<file path="src/rtl/cdb_result_queue.sv">
// Completion buffer between one functional unit and the CDB arbiter: holds finished
// results in FIFO order and offers the oldest as a commit request until granted.
module cdb_result_queue #(
  parameter int DEPTH  = 4,
  parameter int PHYS_W = 6,
  parameter int ROB_W  = 5,
  parameter int RVFI_W = 256
) (
  input  logic                     clk,
  input  logic                     rst,
  input  logic                     flush,
  input  logic                     in_valid,
  output logic                     in_ready,
  input  logic [4:0]               in_rd,
  input  logic [PHYS_W-1:0]        in_pd,
  input  logic [ROB_W-1:0]         in_rob_idx,
  input  logic [31:0]              in_data,
  input  logic [RVFI_W-1:0]        in_rvfi,
  output logic                     out_valid,
  output logic [4:0]               out_rd,
  output logic [PHYS_W-1:0]        out_pd,
  output logic [ROB_W-1:0]         out_rob_idx,
  output logic [31:0]              out_data,
  output logic [RVFI_W-1:0]        out_rvfi,
  input  logic                     grant,
  output logic [$clog2(DEPTH):0]   count
);

  localparam int PTR_W = $clog2(DEPTH);
  localparam int CNT_W = PTR_W + 1;
  localparam logic [CNT_W-1:0] FULL = CNT_W'(DEPTH);

  typedef struct packed {
    logic [4:0]        rd;
    logic [PHYS_W-1:0] pd;
    logic [ROB_W-1:0]  rob_idx;
    logic [31:0]       data;
    logic [RVFI_W-1:0] rvfi;
  } entry_t;

  entry_t            mem [DEPTH];
  entry_t            head_entry;
  logic [PTR_W-1:0]  head, tail;
  logic              push, pop;

  // Full blocks pushes even when a pop lands in the same cycle.
  assign in_ready  = (count != FULL);
  assign out_valid = (count != '0);
  assign push      = in_valid && in_ready && !flush;
  assign pop       = grant && out_valid && !flush;

  always_ff @(posedge clk) begin
    if (rst) begin
      head  <= '0;
      tail  <= '0;
      count <= '0;
    end else if (flush) begin
      head  <= '0;
      tail  <= '0;
      count <= '0;
    end else begin
      if (push) tail <= tail + PTR_W'(1);
      if (pop)  head <= head + PTR_W'(1);
      case ({push, pop})
        2'b10:   count <= count + CNT_W'(1);
        2'b01:   count <= count - CNT_W'(1);
        default: count <= count;
      endcase
    end
  end

  // Storage needs no reset; occupancy alone decides what is visible.
  always_ff @(posedge clk) begin
    if (push) mem[tail] <= '{rd: in_rd, pd: in_pd, rob_idx: in_rob_idx,
                             data: in_data, rvfi: in_rvfi};
  end

  always_comb begin
    head_entry = '0;
    if (out_valid) head_entry = mem[head];
  end

  assign out_rd      = head_entry.rd;
  assign out_pd      = head_entry.pd;
  assign out_rob_idx = head_entry.rob_idx;
  assign out_data    = head_entry.data;
  assign out_rvfi    = head_entry.rvfi;

endmodule

</file>
<file path="config.mk">
export PLATFORM = asap7
export DESIGN_NAME = cdb_result_queue
export DESIGN_NICKNAME = d
export VERILOG_FILES = /design/src/rtl/cdb_result_queue.sv
export SDC_FILE = /design/constraint.sdc
export NUM_CORES = 1
export LEC_CHECK = 0
export BUFFER_PORTS_ARGS = -buffer_cell BUFx4_ASAP7_75t_R
export CORE_ASPECT_RATIO = 0.75
export CORE_MARGIN = 1.2
export CORE_UTILIZATION = 35
export CORNER = TC
export CTS_CLUSTER_DIAMETER = 10
export DETAILED_ROUTE_END_ITERATION = 10
export HOLD_SLACK_MARGIN = 5.0
export PLACE_DENSITY_LB_ADDON = 0.1
export SLEW_MARGIN = 10
export SYNTH_ARGS = -nofsm -noshare
export SYNTH_HDL_FRONTEND = slang
export SYNTH_SLANG_ARGS = --single-unit
</file>
<file path="constraint.sdc">
# times in ps, capacitances in fF
create_clock -name clk -period 410 [get_ports clk]
set_input_delay 20.5 -clock clk [delete_from_list [all_inputs] [get_ports clk]]
set_output_delay 20.5 -clock clk [all_outputs]
set_load 10 [all_outputs]
</file>
==> Word level (Yosys, flattened, before mapping) <==
Memory sizes are Yosys's and may differ from the RTL's. A register that Yosys moved wholly into a read port is not among the register bits.
Index checks and enable logic that the tools add are counted.
W data, S select, Z words.
{ "op_classes": {"add_sub_neg": 4, "n_eq_ne": 3, "mux": 6, "reduce_logical": 8} }
{ "op_table": {"columns": ["op", "count"], "rows": [
  ["$mux W304", 1],
  ["$pmux W3 S2", 1],
  ["$add A2 B1 Y2 const B", 2],
  ["$logic_and A1 B1 Y1", 4],
  ["$mux W2", 2],
  ["$add A3 B1 Y3 const B", 1],
  ["$ne A3 B3 Y1 const B", 1],
  ["$reduce_bool A3 Y1", 1],
  ["$sub A3 B1 Y3 const B", 1],
  ["$eq A2 B1 Y1 const B", 1],
  ["$eq A2 B2 Y1 const B", 1],
  ["$mux W1", 2],
  ["$reduce_bool A2 Y1", 1],
  ["$reduce_or A2 Y1", 1],
  ["$logic_not A1 Y1", 1]
]} }
{ "totals": {"ff_bits": 7, "ramBits": 1216, "in_bits": 309, "elab_cells": 25, "n_memories": 1} }
{ "memory_table": {"columns": ["memory", "depth", "width", "rd", "rd_ports_with_merged_regs", "write_ports", "line_no", "source"], "rows": [
  ["mem", 4, 304, 1, 1, 1, "41", "entry_t mem [DEPTH];"]
]} }

==> Logic depth before layout (Yosys ltp) <==
{ "depth": {"depth_word": 5, "mapped_depth": 9} }

==> Worst setup path before layout <==
OpenSTA, ideal clock, no wires.
{ "synth_path": {"path_kind": "reg2out", "start": "reg with a tool-made name", "end": "out out_data[0]", "arrival_ps": 247.7, "setup_slack_ps": 141.8, "stages_incl_launch_ff": 7, "cell_sequence": "DFFHQNx1 > BUFx3 > BUFx2 > BUFx2 > BUFx2 > OA211x2 > OA21x2"} }
{ "synth_lines": {"columns": ["item", "line_no", "source"], "rows": [
  ["end: declaration", "23", "output logic [31:0] out_data,"]
]} }

==> results.md <==
- Vias in the first global route: 61,900
- Via density: 7.78
- Root buffer cell: BUFx16f
- Final setup vio count: 116
- Crit share post-route: 105%
- Critical R2R Launch: count[0]
- Post-synth top area share: 40.9%
- First-pass DRT Iterations: 4
- Num Clock Sinks: 1,225
- Post-Route Skew: 10.5 ps
- Max cap viols: 0
- CP Max Fanout: 57
- H-tree Lvls: 3
- Post-DRT Antenna Nets: 0
- Worst Path Buf+Inv: 4
- Hold crit path type: primary input to register
- Status: finished, violations left
- YS warnings: 1
- Max-slew violation count: 0
- M3 wire length: 13,400 µm
- Worst hold path startpoint: in_rvfi[195]
- DR vias: 71,400
- Reg-to-reg endpoint: mem[3][199]
- Pre-CTS setup slack: 65.5 ps
- Die X: 60.1 µm
- RSZ-0062 raised after global routing: yes
- Count of state elements after synthesis: 1,225
- FF-to-FF path depth: 8
- Critical setup path kind: register to output pin
- Maximum buffer depth of the clock tree: 3
- Power Density: 9160 mW/mm²
- Avg Synthesized Cell Area: 0.135 µm²
- VDD IR-drop max: 4.85 mV
- Net Count, Synth: 6,793
- Critical path's top delay family: buffers and inverters
- Reg clk slew, reported paths: 16 ps
- Die height: 45.6 µm
- Rel. slew slack: 23.0%
- Drt wl/cell: 3.06 µm
- Maximum clock frequency: 2320 MHz
- Synthesized instance count: 6,484
- Final WL: 28,100 µm
- Worst Tran Pin Value: 246 ps
- Starting Density: 35.3%
- Utilization after layout: 46.5%
- FILL cells: 12,400
- M4 Wirelength: 2100 µm
- Top post-synthesis cells by area: DFFHQNx1 (41%), AOI21x1 (16%), AO21x2 (11%)
- Port Buffer Count: 617
- Global route overflow: 0
- Reg2reg setup slack: 36 ps
- Cell Chain, Critical Path: BUFx6f > BUFx12f > BUFx16f > NAND2x1 > OA211x2 > OA21x2 > BUFx4
- Slowest stage delay, CP: 76 ps
- Worst path required time: 390 ps
- Global-route wire length before repair: 38,700 µm
- CP max stage cell: DFFHQNx3
- DIE AREA: 0.00274 mm²
- Fin nets: 8,957
- Post-detail-place hpwl: 15,000 µm
- Final hold viol count: 0
- Post-synthesis sequential area ratio: 40.9%
- Tot Pwr: 10,500 µW
- Fraction of layout cells with a size suffix above 1: 54.8%
- Kind of end point of the critical path: output pin
- Area Growth Syn to Fin: 31.6%
- Hold-critical path depth: 5
- # DRC: 0
- Row Count: 159
- N_diodes: 0
- Total GRT Usage: 11.3%
- WHS Endpoint: mem[2][195]
- Post-synth top area cell: DFFHQNx1
- Final setup TNS: -723 ps
- Largest net degree at the start of global routing: 102
- Cell variety after synth: 26
- Final WS setup: -21.8 ps
- Wire length on M2: 11,800 µm
- Clock Latency Late Sink: 102 ps
- CP arrival: 411 ps
- Pleak: 1.27 µW
- Startpoint types: register
- CTS tree: built
- Initial DRC count: 1,270
- Cts bufs inserted: 74
- Ports: 618
- Violated checks: setup timing
- RD Place Congestion: 0.552
- Synthesized area: 873 µm²
- Core Region: 0.00247 mm²
- Min cycle time layout: 432 ps
[state kept, by name (all words and copies together) (netlist names), named ones only]
signal / cells
tail: 2
count: 3
head: 2
mem: 1216
[layout make-up]
class / instances / area [µm²] / share of cell area [%]
clock buffers: 114 / 40.1 / 3.49
clock inverters: 16 / 3.30 / 0.287
inverters: 619 / 27.3 / 2.37
multi-input cells: 3997 / 426 / 37.1
flip-flops and latches: 1225 / 357 / 31.1
well taps: 479 / 14.0 / 1.22
repair buffers: 2729 / 281 / 24.4
repair inverters: 2 / 0.277 / 0.0241
[metrics by stage]
step | hold WS [ps] | area [µm²] | cells
2_1_floorplan | 16.2 | 873 | 6484
3_3_place_gp | 44.5 | 908 | 7123
3_5_place_dp | 43.6 | 908 | 7123
4_1_cts | -66.9 | 1100 | 8853
5_1_grt | 5.05 | 1150 | 9181
6_report | 13.1 | 1150 | 9181
[synthesized netlist by cell type]
| master | count |
|---|---|
| DFFHQNx1 | 1225 |
| AOI21x1 | 1218 |
| AO21x2 | 900 |
| INVx1 | 619 |
| NAND2x1 | 612 |
| OA211x2 | 611 |
| BUFx2 | 502 |
| AO21x1 | 317 |
| OA21x2 | 310 |
| BUFx12f | 102 |
| BUFx3 | 35 |
| AND2x2 | 6 |
| AND2x4 | 4 |
| AND3x1 | 4 |
| BUFx6f | 3 |
| NOR2x1 | 3 |
| OAI21x1 | 3 |
| OR3x1 | 2 |
| AOI211x1 | 1 |
| AOI221x1 | 1 |
| BUFx4f | 1 |
| NAND2x2 | 1 |
| NAND3x1 | 1 |
| OR2x2 | 1 |
| OR4x1 | 1 |
| XNOR2x2 | 1 |
[cells in the final DEF, fill, tap and decap left out, drive strengths merged]
| cell | n |
|---|---|
| BUF | 2843 |
| DFFHQN | 1225 |
| AOI21 | 1218 |
| AO21 | 1217 |
| INV | 631 |
| NAND2 | 613 |
| OA211 | 611 |
| OA21 | 310 |
| AND2 | 10 |
| CKINVDC | 6 |
| AND3 | 4 |
| NOR2 | 3 |
| OAI21 | 3 |
| OR3 | 2 |
| NAND3 | 1 |
| AOI211 | 1 |
| OR2 | 1 |
| OR4 | 1 |
| XNOR2 | 1 |
| AOI221 | 1 |
[layer usage]
metal / track usage, % / up-vias
M5: 2.47 / 6
M4: 2.17 / 651
M2: 27.6 / 40700
M7: 0 / -
M6: 0 / 0
M1: - / 26600
M3: 22.8 / 3556
[worst max-delay path by stage]
stage | start | endpoint | cells after the start
4_1_cts | register | out_rvfi[84] | 6
3_5_place_dp | register | out_rvfi[43] | 5
5_1_grt | register | out_rvfi[83] | 7
2_1_floorplan | register | out_data[0] | 6
3_3_place_gp | register | out_data[24] | 5
6_report | register | out_rvfi[83] | 7
[where the power goes]
| group | leakage, µW | switching [µW] | internal, µW | total (µW) |
|---|---|---|---|---|
| clock network | 0.0671 | 1390 | 2210 | 3610 |
| logic | 0.932 | 831 | 1310 | 2140 |
| registers | 0.273 | 445 | 4330 | 4780 |
[worst register-to-register path, stage by stage (launching register included)]
cell and delay [ps]:
DFFHQNx1 56, BUFx3 25, NAND2x2 13, OA211x2 48, BUFx3 31, AND2x4 47, BUFx6f 53, AO21x1 67
BUFx2 18
[cell families after synthesis]
family                 after synthesis  share of synthesized area, %
AO/OA/AOI/OAI                     3361                          41.9
buffers and inverters             1262                          10.8
flip-flops                        1225                          40.9
AND/OR/NAND/NOR                    635                          6.41
XOR/XNOR                             1                        0.0184
[timing repair]
| item | 4_1_cts | 5_1_grt |
|---|---|---|
| cloned | 84 | 73 |
| pin swaps | 156 | 334 |
| hold buffers | 1476 | 238 |
| setup buffers | 40 | 27 |
| setup endpoints to repair | 305 | 305 |
| hold endpoints to repair | 1225 | 368 |
| gates resized for setup | 639 | 521 |
(Power assumes the default switching activity.)
